<file path="config.mk">
export PLATFORM = ihp-sg13g2
export DESIGN_NAME = seg_scan_display_flat
export DESIGN_NICKNAME = d
export VERILOG_FILES = /design/src/rtl/seg_scan_display_if.sv /design/src/rtl/seg_scan_display.sv /design/src/flat_wrapper.sv
export SDC_FILE = /design/constraint.sdc
export NUM_CORES = 1
export LEC_CHECK = 0
export BUFFER_PORTS_ARGS = -buffer_cell sg13g2_buf_4
export CAP_MARGIN = 5
export CORE_ASPECT_RATIO = 0.6
export CORE_MARGIN = 18
export CORE_UTILIZATION = 25
export CTS_BUF_LIST = sg13g2_buf_8 sg13g2_buf_16
export CTS_CLUSTER_DIAMETER = 200
export CTS_CLUSTER_SIZE = 8
export DETAILED_ROUTE_END_ITERATION = 6
export PLACE_DENSITY_LB_ADDON = 0.12
export SLEW_MARGIN = 30
export SYNTH_ARGS = -nofsm -noshare
export SYNTH_HDL_FRONTEND = slang
export SYNTH_SLANG_ARGS = --single-unit
</file>
<file path="constraint.sdc">
create_clock -name clk -period 1.73 [get_ports clk]
set_input_delay 0.173 -clock clk [delete_from_list [all_inputs] [get_ports clk]]
set_output_delay 0.173 -clock clk [all_outputs]
set_load 0.02 [all_outputs]
</file>
<file path="src/rtl/seg_scan_display_if.sv">
// Display bus between the CPU top and the seven-segment scanner:
// word/strobe/controls in, board pin drive and status out.
interface seg_scan_display_if;
    logic [31:0] data;
    logic        load;
    logic [7:0]  dp_mask;
    logic        blank;
    logic [7:0]  SEG;
    logic [7:0]  AN;
    logic        pending;
    logic        frame;

    modport master (
        output data, load, dp_mask, blank,
        input  SEG, AN, pending, frame
    );

    modport slave (
        input  data, load, dp_mask, blank,
        output SEG, AN, pending, frame
    );
endinterface

</file>
<file path="src/rtl/seg_scan_display.sv">
// Eight-digit multiplexed hex display driver. The shown word is double-buffered
// and only swapped at a full-scan boundary so a frame is never torn.
module seg_scan_display #(
    parameter int SCAN_DIV = 100000,
    parameter bit BLANK_LZ = 1'b1
) (
    input  logic               clk,
    input  logic               rst,
    seg_scan_display_if.slave  bus
);
    localparam int DIV_W = (SCAN_DIV > 1) ? $clog2(SCAN_DIV) : 1;

    logic [DIV_W-1:0] div_q, div_d;
    logic [2:0]       idx_q, idx_d;
    logic [31:0]      shown_q, shown_d;
    logic [31:0]      pend_q, pend_d;
    logic             pend_valid_q, pend_valid_d;
    logic             frame_q, frame_d;
    logic [7:0]       an_q, an_d;
    logic [7:0]       seg_q, seg_d;

    logic       tick;
    logic       boundary;
    logic [3:0] nib;
    logic [6:0] code;
    logic [7:0] lz_blank;

    function automatic logic [6:0] hex7(input logic [3:0] n);
        case (n)
            4'h0: hex7 = 7'h40;  4'h1: hex7 = 7'h79;
            4'h2: hex7 = 7'h24;  4'h3: hex7 = 7'h30;
            4'h4: hex7 = 7'h19;  4'h5: hex7 = 7'h12;
            4'h6: hex7 = 7'h02;  4'h7: hex7 = 7'h78;
            4'h8: hex7 = 7'h00;  4'h9: hex7 = 7'h10;
            4'hA: hex7 = 7'h08;  4'hB: hex7 = 7'h03;
            4'hC: hex7 = 7'h46;  4'hD: hex7 = 7'h21;
            4'hE: hex7 = 7'h06;  default: hex7 = 7'h0E;
        endcase
    endfunction

    // Digit i is a leading zero when every nibble from i upward is zero.
    assign lz_blank[0] = 1'b0;
    for (genvar g = 1; g < 8; g++) begin : g_lz
        assign lz_blank[g] = BLANK_LZ && (shown_q[31:4*g] == '0);
    end

    assign tick     = (div_q == DIV_W'(SCAN_DIV - 1));
    assign boundary = tick && (idx_q == 3'd7);
    assign nib      = 4'(shown_q >> {idx_q, 2'b00});
    assign code     = lz_blank[idx_q] ? 7'h7F : hex7(nib);

    always_comb begin
        div_d        = tick ? '0 : div_q + DIV_W'(1);
        idx_d        = tick ? idx_q + 3'd1 : idx_q;
        shown_d      = shown_q;
        pend_d       = pend_q;
        pend_valid_d = pend_valid_q;
        // A load landing on the boundary bypasses the pending slot entirely.
        if (bus.load && boundary) begin
            shown_d      = bus.data;
            pend_valid_d = 1'b0;
        end else if (bus.load) begin
            pend_d       = bus.data;
            pend_valid_d = 1'b1;
        end else if (boundary && pend_valid_q) begin
            shown_d      = pend_q;
            pend_valid_d = 1'b0;
        end
        frame_d = boundary;
        an_d    = bus.blank ? 8'hFF : ~(8'h01 << idx_q);
        seg_d   = bus.blank ? 8'hFF : {~bus.dp_mask[idx_q], code};
    end

    always_ff @(posedge clk or negedge rst) begin
        if (!rst) begin
            div_q        <= '0;
            idx_q        <= '0;
            shown_q      <= '0;
            pend_q       <= '0;
            pend_valid_q <= 1'b0;
            frame_q      <= 1'b0;
            an_q         <= 8'hFF;
            seg_q        <= 8'hFF;
        end else begin
            div_q        <= div_d;
            idx_q        <= idx_d;
            shown_q      <= shown_d;
            pend_q       <= pend_d;
            pend_valid_q <= pend_valid_d;
            frame_q      <= frame_d;
            an_q         <= an_d;
            seg_q        <= seg_d;
        end
    end

    assign bus.SEG     = seg_q;
    assign bus.AN      = an_q;
    assign bus.pending = pend_valid_q;
    assign bus.frame   = frame_q;
endmodule

</file>
<file path="src/flat_wrapper.sv">
// flat-port wrapper written by rule: the top's interface ports become plain ports
module seg_scan_display_flat 
#(
    parameter int SCAN_DIV = 100000,
    parameter bit BLANK_LZ = 1'b1
)
  (clk, rst, bus_data, bus_load, bus_dp_mask, bus_blank, bus_SEG, bus_AN, bus_pending, bus_frame);
  seg_scan_display_if bus_i ();
  input  logic clk;
  input  logic rst;
  input wire logic [$bits(bus_i.data)-1:0] bus_data;
  input wire logic [$bits(bus_i.load)-1:0] bus_load;
  input wire logic [$bits(bus_i.dp_mask)-1:0] bus_dp_mask;
  input wire logic [$bits(bus_i.blank)-1:0] bus_blank;
  output wire logic [$bits(bus_i.SEG)-1:0] bus_SEG;
  output wire logic [$bits(bus_i.AN)-1:0] bus_AN;
  output wire logic [$bits(bus_i.pending)-1:0] bus_pending;
  output wire logic [$bits(bus_i.frame)-1:0] bus_frame;
  assign bus_i.data = bus_data;
  assign bus_i.load = bus_load;
  assign bus_i.dp_mask = bus_dp_mask;
  assign bus_i.blank = bus_blank;
  assign bus_SEG = bus_i.SEG;
  assign bus_AN = bus_i.AN;
  assign bus_pending = bus_i.pending;
  assign bus_frame = bus_i.frame;
  seg_scan_display #(.SCAN_DIV(SCAN_DIV), .BLANK_LZ(BLANK_LZ)) u_core (.clk(clk), .rst(rst), .bus(bus_i));
endmodule
</file>
==> results of run 1 <==
[final cells by class]
class                           count  area, um^2
Sequential cell                   102        4997
Fill cell                        2439       25340
Multi-Input combinational cell    343        3638
Inverter                           58       315.7
Clock inverter                     10       54.43
Clock buffer                       17       749.3
Timing Repair Buffer              140        1560
[synth_stat cells (all sizes together)]
library cell and n:
dfrbpq 102, o21ai 73, inv 58, nand2 54, nor2 48, buf 39
a221oi 38, or2 32, mux2 13, xnor2 13, nor4 11, nor3 10
nand2b 7, and2 6, mux4 6, nand3 6, xor2 6, a21oi 5
nand4 5, nand3b 3, and3 2, nor2b 2, a21o 1, and4 1
or4 1
[how the worst min path moves through the flow]
stage,end,slack (ns),startpoint
CTS,u_core.bus.SEG[6]$_DFF_PN1_,0.002,bus_blank
floorplan,u_core.div_q[3]$_DFF_PN0_,0.26,u_core.div_q[3]$_DFF_PN0_
detailed placement,u_core.div_q[3]$_DFF_PN0_,0.28,u_core.div_q[3]$_DFF_PN0_
global route,u_core.bus.SEG[6]$_DFF_PN1_,0.005,bus_blank
global placement,u_core.div_q[3]$_DFF_PN0_,0.27,u_core.div_q[3]$_DFF_PN0_
finish,u_core.bus.SEG[6]$_DFF_PN1_,0.03,bus_blank
[logic make-up after synthesis]
family / count (synthesis)
flip-flops: 102
multiplexers: 19
AND/OR/NAND/NOR: 188
buffers and inverters: 97
AO/OA/AOI/OAI: 117
XOR/XNOR: 19
[worst register-to-register path, stage delays in order, from the launching register on]
cell and delay [ns]:
dfrbpq_1 0.21, nor4_2 0.15, nand4_1 0.20, nor4_2 0.25, buf_2 0.15, buf_1 0.13
buf_1 0.19, nor2_1 0.07, a221oi_1 0.09
[registers in the layout (all words and copies together) (netlist names)]
register,flops
u_core.bus.pending,1
u_core.div_q,17
u_core.shown_q,32
u_core.idx_q,3
u_core.bus.AN,8
u_core.bus.frame,1
u_core.bus.SEG,8
u_core.pend_q,32
[repair_timing]
action / in CTS / in global routing
setup buffers: 0 / 6
hold endpoints to repair: 0 / 0
setup endpoints to repair: 0 / 41
[power groups by stage]
stage | Combinational, mW | Sequential (mW) | Clock (mW)
floorplan | 0.0676 | 3.18 | 0
global placement | 0.203 | 3.19 | 0
detailed placement | 0.205 | 3.19 | 0
CTS | 0.206 | 3.16 | 2.19
global route | 0.226 | 3.16 | 2.27
finish | 0.201 | 3.16 | 2.15
[per-layer routing]
metal   vias to the layer above  global-route usage
Metal3                       30              0.1002
Metal4                        0                   0
Metal1                     2181                   -
Metal2                     1901              0.1111
Metal5                        -                   0
[stage by stage]
step                std cells  utilization  setup TNS, ns
finish                    670       0.3087              0
global route              670       0.3087       -0.01405
CTS                       664       0.3072              0
detailed placement        637       0.2853              0
global placement          637       0.2853              0
floorplan                 542            -              0
==> impl_metrics.xml, run 1 <==
<?xml version="1.0" encoding="UTF-8"?>
<metrics>
  <group name="status">
    <metric name="outcome" unit="">finished with violations</metric>
    <metric name="violated_checks" unit="">max-fanout violations</metric>
  </group>
  <group name="pwr">
    <metric name="internal_power" unit="mW">4.628</metric>
    <metric name="netSwitchingFraction" unit="">0.1595</metric>
    <metric name="power.switching" unit="uW">878.4</metric>
    <metric name="power.density_cell_area" unit="nW/um^2">486.8</metric>
    <metric name="power_frac_comb" unit="">0.036</metric>
    <metric name="peakVddDrop" unit="mV">8.907</metric>
    <metric name="total_power" unit="mW">5.508</metric>
    <metric name="total_leakage_power" unit="nW">1648</metric>
    <metric name="p_clk_frac" unit="">0.390</metric>
    <metric name="sequentialPowerShare" unit="">0.574</metric>
  </group>
  <group name="clock_network">
    <metric name="clock_latency_late_sink" unit="ns">0.30</metric>
    <metric name="holdBufCountCts" unit="">0</metric>
    <metric name="clock_tree.htree_level_count" unit="">4</metric>
    <metric name="cts_tree" unit="">done</metric>
    <metric name="number_of_instances_resized_during_post_cts_repair" unit="">0</metric>
    <metric name="cts_buf_count" unit="">17</metric>
    <metric name="clock_tree.buffer_depth" unit="">2</metric>
    <metric name="worst_setup_hold_path_clk_slew" unit="ns">0.03</metric>
    <metric name="clockRootBuffer" unit="">buf_8</metric>
    <metric name="clock_sink_count" unit="">102</metric>
  </group>
  <group name="critical_path">
    <metric name="timing.setup.critical_path_class" unit="">register to register</metric>
    <metric name="worst_setup_path_endpoint" unit="">u_core.shown_q[8]$_DFFE_PN0P_</metric>
    <metric name="critical_path.cell_chain" unit="">nor4_2 &gt; nand4_1 &gt; nor4_2 &gt; buf_2 &gt; buf_1 &gt; buf_1 &gt; nor2_1 &gt; a221oi_1</metric>
    <metric name="startpoint_class" unit="">register</metric>
    <metric name="wp_depth" unit="">8</metric>
    <metric name="rr_startpoint" unit="">u_core.div_q[5]$_DFF_PN0_</metric>
    <metric name="cp_slowest_stage_delay" unit="ns">0.25</metric>
    <metric name="reg_to_reg_endpoint" unit="">u_core.shown_q[8]$_DFFE_PN0P_</metric>
    <metric name="critical-path-slowest-cell" unit="">nor4_2</metric>
    <metric name="critPathCaptureType" unit="">register</metric>
    <metric name="reg2regPathDepth" unit="">8</metric>
    <metric name="critical-path-top-delay-family" unit="">simple AND/OR/NAND/NOR gates</metric>
    <metric name="critPathRequiredTime" unit="ns">1.88</metric>
    <metric name="timing.critical_path.from" unit="">u_core.div_q[5]$_DFF_PN0_</metric>
    <metric name="critical_path.max_fanout" unit="">8</metric>
    <metric name="path_buf_inv" unit="">3</metric>
    <metric name="r2r_setup_slack" unit="ns">0.14</metric>
    <metric name="critical_path_arrival" unit="ns">1.73</metric>
  </group>
  <group name="sta">
    <metric name="finalClockSkew" unit="ns">0.007300</metric>
    <metric name="setup_viol" unit="">0</metric>
    <metric name="fin_crit_sh" unit="">0.9163</metric>
    <metric name="finalMaxSlewViolations" unit="">0</metric>
    <metric name="fin_worst_hold_slack" unit="ns">0.02659</metric>
    <metric name="worst-slew-pin-transition" unit="ns">0.3627</metric>
    <metric name="pins_over_their_fanout_limit" unit="">1</metric>
    <metric name="setup_ws" unit="ns">0.1449</metric>
    <metric name="fmax" unit="GHz">0.6309</metric>
    <metric name="final.min_clock_period" unit="ns">1.585</metric>
    <metric name="max_slew_margin" unit="">0.8554</metric>
    <metric name="final-hold-violation-count" unit="">0</metric>
  </group>
  <group name="floorplan">
    <metric name="initial_utilization" unit="">0.2542</metric>
    <metric name="core_region_area" unit="um^2">36650</metric>
    <metric name="floorplan.tapcells" unit="">0</metric>
    <metric name="floorplan_die_area" unit="um^2">52930</metric>
    <metric name="floorplan.die.width" unit="um">285.3</metric>
    <metric name="design.portCount" unit="">62</metric>
    <metric name="rows" unit="">39</metric>
    <metric name="floorplan.die.height" unit="um">185.6</metric>
  </group>
  <group name="job">
    <metric name="drv.max_cap_violation_count" unit="">0</metric>
  </group>
  <group name="route">
    <metric name="postRouteAntennaNets" unit="">0</metric>
    <metric name="routed_wire_length_per_instance" unit="um">30.69</metric>
    <metric name="route.metal4.wl" unit="um">88</metric>
    <metric name="drtPass1Iterations" unit="">4</metric>
    <metric name="route.layer.metal2.wl" unit="um">9750</metric>
    <metric name="via_per_inst" unit="">6.137</metric>
    <metric name="top_layer" unit="">Metal4</metric>
    <metric name="route.vias.total" unit="">4112</metric>
    <metric name="routed_wl" unit="um">20560</metric>
    <metric name="number_of_drc_violations_after_detailed_routing_iteration_0" unit="">140</metric>
    <metric name="length_of_routed_metal3_wiring" unit="um">10720</metric>
    <metric name="drc" unit="">0</metric>
  </group>
  <group name="layout">
    <metric name="finalInstanceArea" unit="um^2">11310</metric>
    <metric name="commonest_non_fill_non_tap_cell_in_the_layout" unit="">dfrbpq_1</metric>
    <metric name="areaGrowthSynthToFinish" unit="%">21.42</metric>
    <metric name="layout.cells.most_common_list" unit="">dfrbpq_1 (102), o21ai_1 (73), inv_1 (68)</metric>
    <metric name="antenna-diode-count" unit="">0</metric>
    <metric name="fraction_of_layout_instances_using_a_drive_strength_above_1" unit="">0.1522</metric>
    <metric name="nNetsFinal" unit="">706</metric>
  </group>
  <group name="synthesis">
    <metric name="post_synth_mux_area_share" unit="">0.04984</metric>
    <metric name="synth-warning-count" unit="">1</metric>
    <metric name="synth_compound_gate_area_share" unit="">0.1365</metric>
    <metric name="post-synth-top-area-cell" unit="">dfrbpq_1</metric>
    <metric name="netlist_area_before_placement" unit="um^2">9319</metric>
    <metric name="simple_logic_cell_fraction_of_the_synthesized_area" unit="">0.1745</metric>
    <metric name="syn-instance-count" unit="">542</metric>
    <metric name="dominant_combinational_cell_family_by_area_after_synthesis" unit="">simple AND/OR/NAND/NOR gates</metric>
    <metric name="netlist_top_cells_area" unit="">dfrbpq_1 (54%), o21ai_1 (7.1%), a221oi_1 (5.9%)</metric>
    <metric name="seq_area_frac_synth" unit="">0.5362</metric>
    <metric name="synth_xor_area_frac" unit="">0.02960</metric>
    <metric name="syn_avg_cell_area" unit="um^2">17.19</metric>
    <metric name="synthDominantCellAreaShare" unit="">0.5362</metric>
    <metric name="total_nets_after_synthesis" unit="">586</metric>
    <metric name="netlist-cell-type-count" unit="">31</metric>
    <metric name="synth-seq-cells" unit="">102</metric>
  </group>
  <group name="global_route">
    <metric name="grt_pass1_vias" unit="">4508</metric>
    <metric name="grt_overflow" unit="">0</metric>
    <metric name="overall_global_routing_usage" unit="">0.05267</metric>
    <metric name="antenna_found_initial" unit="">0</metric>
    <metric name="wire_length_of_the_first_global_routing_pass" unit="um">31750</metric>
    <metric name="pin_count_of_the_biggest_net_entering_global_routing" unit="">17</metric>
  </group>
  <group name="placed_design">
    <metric name="io_buffer_count" unit="">61</metric>
    <metric name="placement.setup.worst_slack" unit="ns">0.05643</metric>
    <metric name="post-dp-hpwl" unit="um">16230</metric>
    <metric name="globalplace.congestion" unit="">0.4682</metric>
    <metric name="placed_cell_area" unit="um^2">10460</metric>
  </group>
  <group name="worst_hold_path">
    <metric name="min_delay_path_depth" unit="">2</metric>
    <metric name="timing.hold.worst.class" unit="">primary input to register</metric>
  </group>
</metrics>
Power figures use the tool's default switching activity.
==> run 2: changes to the inputs <==
- ABC_AREA: not set -> 1
==> impl_metrics.xml, run 2 <==
<?xml version="1.0" encoding="UTF-8"?>
<metrics>
  <group name="status">
    <metric name="outcome" unit="">finished with violations</metric>
    <metric name="violated_checks" unit="">max-fanout violations</metric>
  </group>
  <group name="synthesis">
    <metric name="yosys.cell_count.top_type" unit="">nand2_1</metric>
    <metric name="seq_area_frac_synth" unit="">0.5617</metric>
    <metric name="netlist_top_cells_area" unit="">dfrbpq_1 (56%), o21ai_1 (10%), nand2_1 (8.6%)</metric>
    <metric name="simple_logic_cell_fraction_of_the_synthesized_area" unit="">0.1758</metric>
    <metric name="syn-instance-count" unit="">571</metric>
    <metric name="synth_ff_type" unit="">dfrbpq_1</metric>
    <metric name="synth_compound_gate_area_share" unit="">0.1382</metric>
    <metric name="total_nets_after_synthesis" unit="">615</metric>
    <metric name="netlist-cell-type-count" unit="">27</metric>
    <metric name="syn_avg_cell_area" unit="um^2">15.58</metric>
    <metric name="post-synth-top-area-cell" unit="">dfrbpq_1</metric>
    <metric name="netlist_area_before_placement" unit="um^2">8896</metric>
    <metric name="synth-seq-cells" unit="">102</metric>
    <metric name="synth-warning-count" unit="">1</metric>
    <metric name="yosys-top-cells-count" unit="">nand2_1 (106), dfrbpq_1 (102), inv_1 (99), o21ai_1 (99), nor2_1 (33)</metric>
    <metric name="synthDominantCellAreaShare" unit="">0.5617</metric>
    <metric name="dominant_combinational_cell_family_by_area_after_synthesis" unit="">simple AND/OR/NAND/NOR gates</metric>
    <metric name="post_synth_mux_area_share" unit="">0.02652</metric>
    <metric name="synth_xor_area_frac" unit="">0.01305</metric>
  </group>
  <group name="sta">
    <metric name="fin_crit_sh" unit="">0.9206</metric>
    <metric name="finalMaxSlewViolations" unit="">0</metric>
    <metric name="setup_tns" unit="ns">0</metric>
    <metric name="setup_ws" unit="ns">0.1374</metric>
    <metric name="fin_worst_hold_slack" unit="ns">0.06002</metric>
    <metric name="setup_viol" unit="">0</metric>
    <metric name="max_slew_margin" unit="">0.8785</metric>
    <metric name="worst-slew-pin-transition" unit="ns">0.3047</metric>
    <metric name="pins_over_their_fanout_limit" unit="">1</metric>
    <metric name="final.min_clock_period" unit="ns">1.593</metric>
    <metric name="finalClockSkew" unit="ns">0.005608</metric>
    <metric name="unrepaired_setup_endpoints_after_global_routing" unit="">true</metric>
    <metric name="final-hold-violation-count" unit="">0</metric>
    <metric name="fmax" unit="GHz">0.6279</metric>
  </group>
  <group name="floorplan">
    <metric name="floorplan.die.height" unit="um">182.1</metric>
    <metric name="core_region_area" unit="um^2">34890</metric>
    <metric name="initial_utilization" unit="">0.2550</metric>
    <metric name="floorplan_die_area" unit="um^2">50910</metric>
    <metric name="design.portCount" unit="">62</metric>
    <metric name="rows" unit="">38</metric>
    <metric name="floorplan.die.width" unit="um">279.5</metric>
    <metric name="floorplan.tapcells" unit="">0</metric>
  </group>
  <group name="route">
    <metric name="route.vias.total" unit="">4032</metric>
    <metric name="drc" unit="">0</metric>
    <metric name="routed_wire_length_per_instance" unit="um">26.87</metric>
    <metric name="via_per_inst" unit="">5.687</metric>
    <metric name="routed_wl" unit="um">19050</metric>
    <metric name="drtPass1Iterations" unit="">5</metric>
    <metric name="number_of_drc_violations_after_detailed_routing_iteration_0" unit="">100</metric>
    <metric name="postRouteAntennaNets" unit="">0</metric>
  </group>
  <group name="pwr">
    <metric name="total_leakage_power" unit="nW">1540</metric>
    <metric name="total_power" unit="mW">5.646</metric>
    <metric name="power.switching" unit="uW">882.6</metric>
    <metric name="power.density_cell_area" unit="nW/um^2">507.0</metric>
    <metric name="peakVddDrop" unit="mV">6.477</metric>
    <metric name="internal_power" unit="mW">4.762</metric>
    <metric name="power_frac_comb" unit="">0.044</metric>
    <metric name="p_clk_frac" unit="">0.378</metric>
    <metric name="netSwitchingFraction" unit="">0.1563</metric>
    <metric name="sequentialPowerShare" unit="">0.578</metric>
  </group>
  <group name="placed_design">
    <metric name="io_buffer_count" unit="">61</metric>
    <metric name="placement.setup.worst_slack" unit="ns">0.002003</metric>
    <metric name="post-dp-hpwl" unit="um">15320</metric>
    <metric name="globalplace.congestion" unit="">0.4794</metric>
  </group>
  <group name="global_route">
    <metric name="grt_pass1_vias" unit="">4365</metric>
    <metric name="antenna_found_initial" unit="">0</metric>
    <metric name="wire_length_of_the_first_global_routing_pass" unit="um">29540</metric>
    <metric name="grt_overflow" unit="">0</metric>
    <metric name="overall_global_routing_usage" unit="">0.05110</metric>
    <metric name="pin_count_of_the_biggest_net_entering_global_routing" unit="">17</metric>
  </group>
  <group name="clock_network">
    <metric name="worst_setup_hold_path_clk_slew" unit="ns">0.03</metric>
    <metric name="clock_latency_late_sink" unit="ns">0.30</metric>
    <metric name="cts_buf_count" unit="">17</metric>
    <metric name="clock_tree.buffer_depth" unit="">2</metric>
    <metric name="clock_tree.htree_level_count" unit="">4</metric>
    <metric name="clock_sink_count" unit="">102</metric>
    <metric name="clockRootBuffer" unit="">buf_8</metric>
    <metric name="cts_tree" unit="">done</metric>
  </group>
  <group name="layout">
    <metric name="fillCellCount" unit="">2329</metric>
    <metric name="antenna-diode-count" unit="">0</metric>
    <metric name="reg_top3" unit="">u_core.pend_q: 32 flops, u_core.shown_q: 32 flops, u_core.div_q: 17 flops</metric>
    <metric name="layout.cells.most_common_list" unit="">inv_1 (107), nand2_1 (105), dfrbpq_1 (102)</metric>
    <metric name="areaGrowthSynthToFinish" unit="%">25.19</metric>
    <metric name="nNetsFinal" unit="">745</metric>
    <metric name="fraction_of_layout_instances_using_a_drive_strength_above_1" unit="">0.1664</metric>
    <metric name="commonest_non_fill_non_tap_cell_in_the_layout" unit="">inv_1</metric>
    <metric name="final_core_utilization" unit="">0.3192</metric>
  </group>
  <group name="critical_path">
    <metric name="timing.setup.critical_path_class" unit="">register to register</metric>
    <metric name="startpoint_class" unit="">register</metric>
    <metric name="critical_path.max_fanout" unit="">5</metric>
    <metric name="critPathCaptureType" unit="">register</metric>
    <metric name="critPathRequiredTime" unit="ns">1.91</metric>
    <metric name="critical_path_arrival" unit="ns">1.77</metric>
  </group>
  <group name="worst_hold_path">
    <metric name="timing.hold.worst.class" unit="">primary input to register</metric>
  </group>
  <group name="job">
    <metric name="drv.max_cap_violation_count" unit="">0</metric>
  </group>
</metrics>
-- run 2: changes by cell type in the layout (fill, tap and decap cells not counted), moves of 10 or more --
cell / change
o21ai_1: +26
nand2_1: +52
a21oi_1: +12
inv_1: +39
nor2_1: -14
or2_1: -31
buf_1: -10
a221oi_1: -34
-- run 2: cells by family after synthesis --
kind of cell / Yosys count
XOR/XNOR: 8
AO/OA/AOI/OAI: 131
buffers and inverters: 124
AND/OR/NAND/NOR: 193
flip-flops: 102
multiplexers: 13
-- run 2: layer usage --
metal   track usage  up-vias  wire, um
Metal4    0.0004232        8       193
Metal3      0.09281       51      9345
Metal2       0.1127     1776      9450
Metal1            -     2197         -
Metal5            0        -        61
-- run 2: worst paths after layout --
| path | from | end | slack, ns | depth (start not counted) |
|---|---|---|---|---|
| worst max register to register | u_core.div_q[0]$_DFF_PN0_ | u_core.div_q[16]$_DFF_PN0_ | 0.14 | 9 |
| worst min-delay path | bus_data[25] | u_core.pend_q[25]$_DFFE_PN0P_ | 0.06 | 3 |
| worst min register to register | u_core.div_q[2]$_DFF_PN0_ | u_core.div_q[2]$_DFF_PN0_ | 0.29 | 1 |
| max in group asynchronous | rst | u_core.pend_q[12]$_DFFE_PN0P_ | 1.11 | 3 |
| worst max-delay path | u_core.div_q[0]$_DFF_PN0_ | u_core.div_q[16]$_DFF_PN0_ | 0.14 | 9 |
| min in group asynchronous | rst | u_core.bus.SEG[4]$_DFF_PN1_ | 0.09 | 1 |
-- run 2: worst max-delay path: stages, from the launching register on --
cell and delay (ns):
dfrbpq_1 0.21, nand2_2 0.10, nor3_2 0.18, nand4_1 0.22, nor3_2 0.18, nand4_1 0.20, nor3_2 0.18, nand2_2 0.09
nand2b_2 0.04, nor2b_2 0.09
-- run 2: cell type report --
| class | count | area, um^2 | area share |
|---|---|---|---|
| sequential | 102 | 4997 | 0.4487 |
| multi-input combinational | 345 | 3170 | 0.2846 |
| timing repair buffer | 136 | 1624 | 0.1458 |
| clock buffer | 17 | 749.3 | 0.06729 |
| inverter | 99 | 542.5 | 0.04871 |
| clock inverter | 10 | 54.43 | 0.004888 |
-- run 2: power by group through the flow --
stage | clock network, mW | logic, mW | registers, mW
CTS | 2.17 | 0.252 | 3.26
finish | 2.14 | 0.246 | 3.26
global placement | 0 | 0.249 | 3.29
detailed placement | 0 | 0.250 | 3.29
global route | 2.26 | 0.279 | 3.27
floorplan | 0 | 0.0943 | 3.29
-- run 2: per-stage QoR --
stage,area [um^2],std cells
2_1_floorplan,8896,571
3_3_place_gp,10280,679
3_5_place_dp,10280,679
4_1_cts,11080,706
5_1_grt,11140,709
6_report,11140,709
-- run 2: timing repair --
item | 4_1_cts | 5_1_grt
setup endpoints to repair | 1 | 23
setup buffers | 0 | 3
hold buffers | 0 | 0
pin swaps | 0 | 1
gates resized for setup | 1 | 9
==> run 3: changes to the inputs <==
- CTS_CLUSTER_SIZE: 8 -> 4
- PLACE_DENSITY: not set -> 0.46
- PLACE_DENSITY_LB_ADDON: 0.12 -> not set
- clock period: 1.73 -> 1.53 ns (I/O delays scaled with it)
==> impl_metrics.xml, run 3 (synthesis results as in run 2) <==
<?xml version="1.0" encoding="UTF-8"?>
<metrics>
  <group name="global_route">
    <metric name="grt_overflow" unit="">0</metric>
    <metric name="wire_length_of_the_first_global_routing_pass" unit="um">29910</metric>
    <metric name="overall_global_routing_usage" unit="">0.05091</metric>
    <metric name="pin_count_of_the_biggest_net_entering_global_routing" unit="">17</metric>
    <metric name="grt_pass1_vias" unit="">4553</metric>
    <metric name="antenna_found_initial" unit="">0</metric>
  </group>
  <group name="route">
    <metric name="route.vias.total" unit="">4243</metric>
    <metric name="route.metal4.wl" unit="um">434</metric>
    <metric name="routed_wire_length_per_instance" unit="um">25.95</metric>
    <metric name="drc" unit="">0</metric>
    <metric name="route.layer.metal2.wl" unit="um">9117</metric>
    <metric name="number_of_drc_violations_after_detailed_routing_iteration_0" unit="">167</metric>
    <metric name="via_per_inst" unit="">5.657</metric>
    <metric name="drtPass1Iterations" unit="">4</metric>
    <metric name="routed_wl" unit="um">19460</metric>
    <metric name="length_of_routed_metal3_wiring" unit="um">9815</metric>
    <metric name="postRouteAntennaNets" unit="">0</metric>
  </group>
  <group name="placed_design">
    <metric name="placement.setup.worst_slack" unit="ns">-0.08302</metric>
    <metric name="globalplace.congestion" unit="">0.4931</metric>
    <metric name="io_buffer_count" unit="">61</metric>
    <metric name="dp_cells" unit="">696</metric>
    <metric name="placed_cell_area" unit="um^2">10410</metric>
    <metric name="post-dp-hpwl" unit="um">15390</metric>
  </group>
  <group name="floorplan">
    <metric name="floorplan.die.width" unit="um">279.5</metric>
    <metric name="core_region_area" unit="um^2">34890</metric>
    <metric name="floorplan_die_area" unit="um^2">50910</metric>
    <metric name="floorplan.tapcells" unit="">0</metric>
    <metric name="design.portCount" unit="">62</metric>
    <metric name="rows" unit="">38</metric>
    <metric name="initial_utilization" unit="">0.2550</metric>
    <metric name="floorplan.die.height" unit="um">182.1</metric>
  </group>
  <group name="sta">
    <metric name="fin_crit_sh" unit="">0.9691</metric>
    <metric name="final-hold-violation-count" unit="">0</metric>
    <metric name="final.min_clock_period" unit="ns">1.483</metric>
    <metric name="pins_over_their_fanout_limit" unit="">1</metric>
    <metric name="finalMaxSlewViolations" unit="">0</metric>
    <metric name="fmax" unit="GHz">0.6744</metric>
    <metric name="finalClockSkew" unit="ns">0.006414</metric>
    <metric name="max_slew_margin" unit="">0.9083</metric>
    <metric name="setup_tns" unit="ns">0</metric>
    <metric name="setup_viol" unit="">0</metric>
    <metric name="unrepaired_setup_endpoints_after_global_routing" unit="">true</metric>
    <metric name="setup_ws" unit="ns">0.04728</metric>
    <metric name="fin_worst_hold_slack" unit="ns">0.05146</metric>
    <metric name="worst-slew-pin-transition" unit="ns">0.2300</metric>
  </group>
  <group name="critical_path">
    <metric name="cp_slowest_stage_delay" unit="ns">0.18</metric>
    <metric name="reg2regPathDepth" unit="">13</metric>
    <metric name="critical_path.cell_chain" unit="">inv_1 &gt; nor3_2 &gt; inv_2 &gt; buf_1 &gt; buf_1 &gt; buf_1 &gt; buf_1 &gt; buf_1 &gt; buf_1 &gt; buf_1 &gt; buf_1 &gt; nor3_1 &gt; xor2_1</metric>
    <metric name="critical-path-slowest-cell" unit="">dfrbpq_2</metric>
    <metric name="wp_depth" unit="">13</metric>
    <metric name="path_buf_inv" unit="">10</metric>
    <metric name="critical_path_arrival" unit="ns">1.65</metric>
    <metric name="timing.setup.critical_path_class" unit="">register to register</metric>
    <metric name="critPathRequiredTime" unit="ns">1.69</metric>
    <metric name="critical-path-top-delay-family" unit="">buffers and inverters</metric>
    <metric name="critPathCaptureType" unit="">register</metric>
    <metric name="timing.critical_path.mode_cell" unit="">buf_1</metric>
    <metric name="startpoint_class" unit="">register</metric>
    <metric name="critical_path.max_fanout" unit="">4</metric>
  </group>
  <group name="layout">
    <metric name="fraction_of_layout_instances_using_a_drive_strength_above_1" unit="">0.1827</metric>
    <metric name="final_core_utilization" unit="">0.3304</metric>
    <metric name="commonest_non_fill_non_tap_cell_in_the_layout" unit="">inv_1</metric>
    <metric name="antenna-diode-count" unit="">0</metric>
    <metric name="nNetsFinal" unit="">786</metric>
    <metric name="layout.cells.most_common_list" unit="">inv_1 (105), nand2_1 (104), o21ai_1 (99)</metric>
    <metric name="areaGrowthSynthToFinish" unit="%">29.55</metric>
    <metric name="fillCellCount" unit="">2312</metric>
    <metric name="reg_top3" unit="">u_core.pend_q: 32 flops, u_core.shown_q: 32 flops, u_core.div_q: 17 flops</metric>
    <metric name="finish.cell_count_without_fillers" unit="">750</metric>
    <metric name="finalInstanceArea" unit="um^2">11530</metric>
  </group>
  <group name="worst_hold_path">
    <metric name="min_delay_path_depth" unit="">3</metric>
    <metric name="timing.hold.worst.class" unit="">primary input to register</metric>
  </group>
  <group name="clock_network">
    <metric name="clock_latency_late_sink" unit="ns">0.30</metric>
    <metric name="clock_sink_count" unit="">102</metric>
    <metric name="clockRootBuffer" unit="">buf_8</metric>
    <metric name="cts_buf_count" unit="">17</metric>
    <metric name="clock_tree.htree_level_count" unit="">4</metric>
    <metric name="worst_setup_hold_path_clk_slew" unit="ns">0.03</metric>
    <metric name="clock_tree.buffer_depth" unit="">2</metric>
    <metric name="cts_tree" unit="">done</metric>
  </group>
  <group name="job">
    <metric name="drv.max_cap_violation_count" unit="">0</metric>
  </group>
  <group name="pwr">
    <metric name="power.density_cell_area" unit="nW/um^2">552.7</metric>
    <metric name="total_leakage_power" unit="nW">1526</metric>
    <metric name="peakVddDrop" unit="mV">10.07</metric>
    <metric name="total_power" unit="mW">6.370</metric>
  </group>
  <group name="status">
    <metric name="outcome" unit="">finished with violations</metric>
    <metric name="violated_checks" unit="">max-fanout violations</metric>
  </group>
</metrics>
run 3: cell count changes in the layout (fill, tap and decap cells not counted), sizes merged:
cell / delta
buf: +41
run 3: layout make-up:
class	instances	area, um^2	area share
sequential	102	5008	0.4345
multi-input combinational	345	3215	0.2790
timing repair buffer	177	1952	0.1694
clock buffer	17	749.3	0.06502
inverter	99	546.1	0.04739
clock inverter	10	54.43	0.004723
run 3: layer usage:
metal,track usage,share of wire
Metal2,0.1077,0.47
Metal3,0.09570,0.50
Metal4,0,0.022
Metal5,0.0007503,0.0048
run 3: worst paths after layout:
check / from / end / slack (ns)
hold reg to reg: u_core.pend_q[13]$_DFFE_PN0P_ / u_core.pend_q[13]$_DFFE_PN0P_ / 0.29
min in group asynchronous: rst / u_core.bus.pending$_DFFE_PN0P_ / 0.08
setup reg to reg: u_core.div_q[2]$_DFF_PN0_ / u_core.div_q[6]$_DFF_PN0_ / 0.05
max in group asynchronous: rst / u_core.shown_q[4]$_DFFE_PN0P_ / 0.96
hold / removal: bus_data[13] / u_core.pend_q[13]$_DFFE_PN0P_ / 0.05
setup / recovery: u_core.div_q[2]$_DFF_PN0_ / u_core.div_q[6]$_DFF_PN0_ / 0.05
run 3: where the power goes:
part	switching, mW	internal, mW
sequential	0.0242	3.67
combinational	0.142	0.130
clock	0.820	1.58
run 3: what timing repair did:
| action | in CTS | in global routing |
|---|---|---|
| hold endpoints to repair | 0 | 0 |
| gates cloned | 0 | 0 |
| endpoints found under the setup margin | 11 | 71 |
| setup buffers | 3 | 26 |
| pin swaps | 3 | 13 |
| gates resized for setup | 2 | 27 |
| hold buffers | 0 | 0 |
run 3: worst min-delay path, stage by stage:
cell and delay, ns:
buf_4 0.06, inv_1 0.04, o21ai_1 0.06
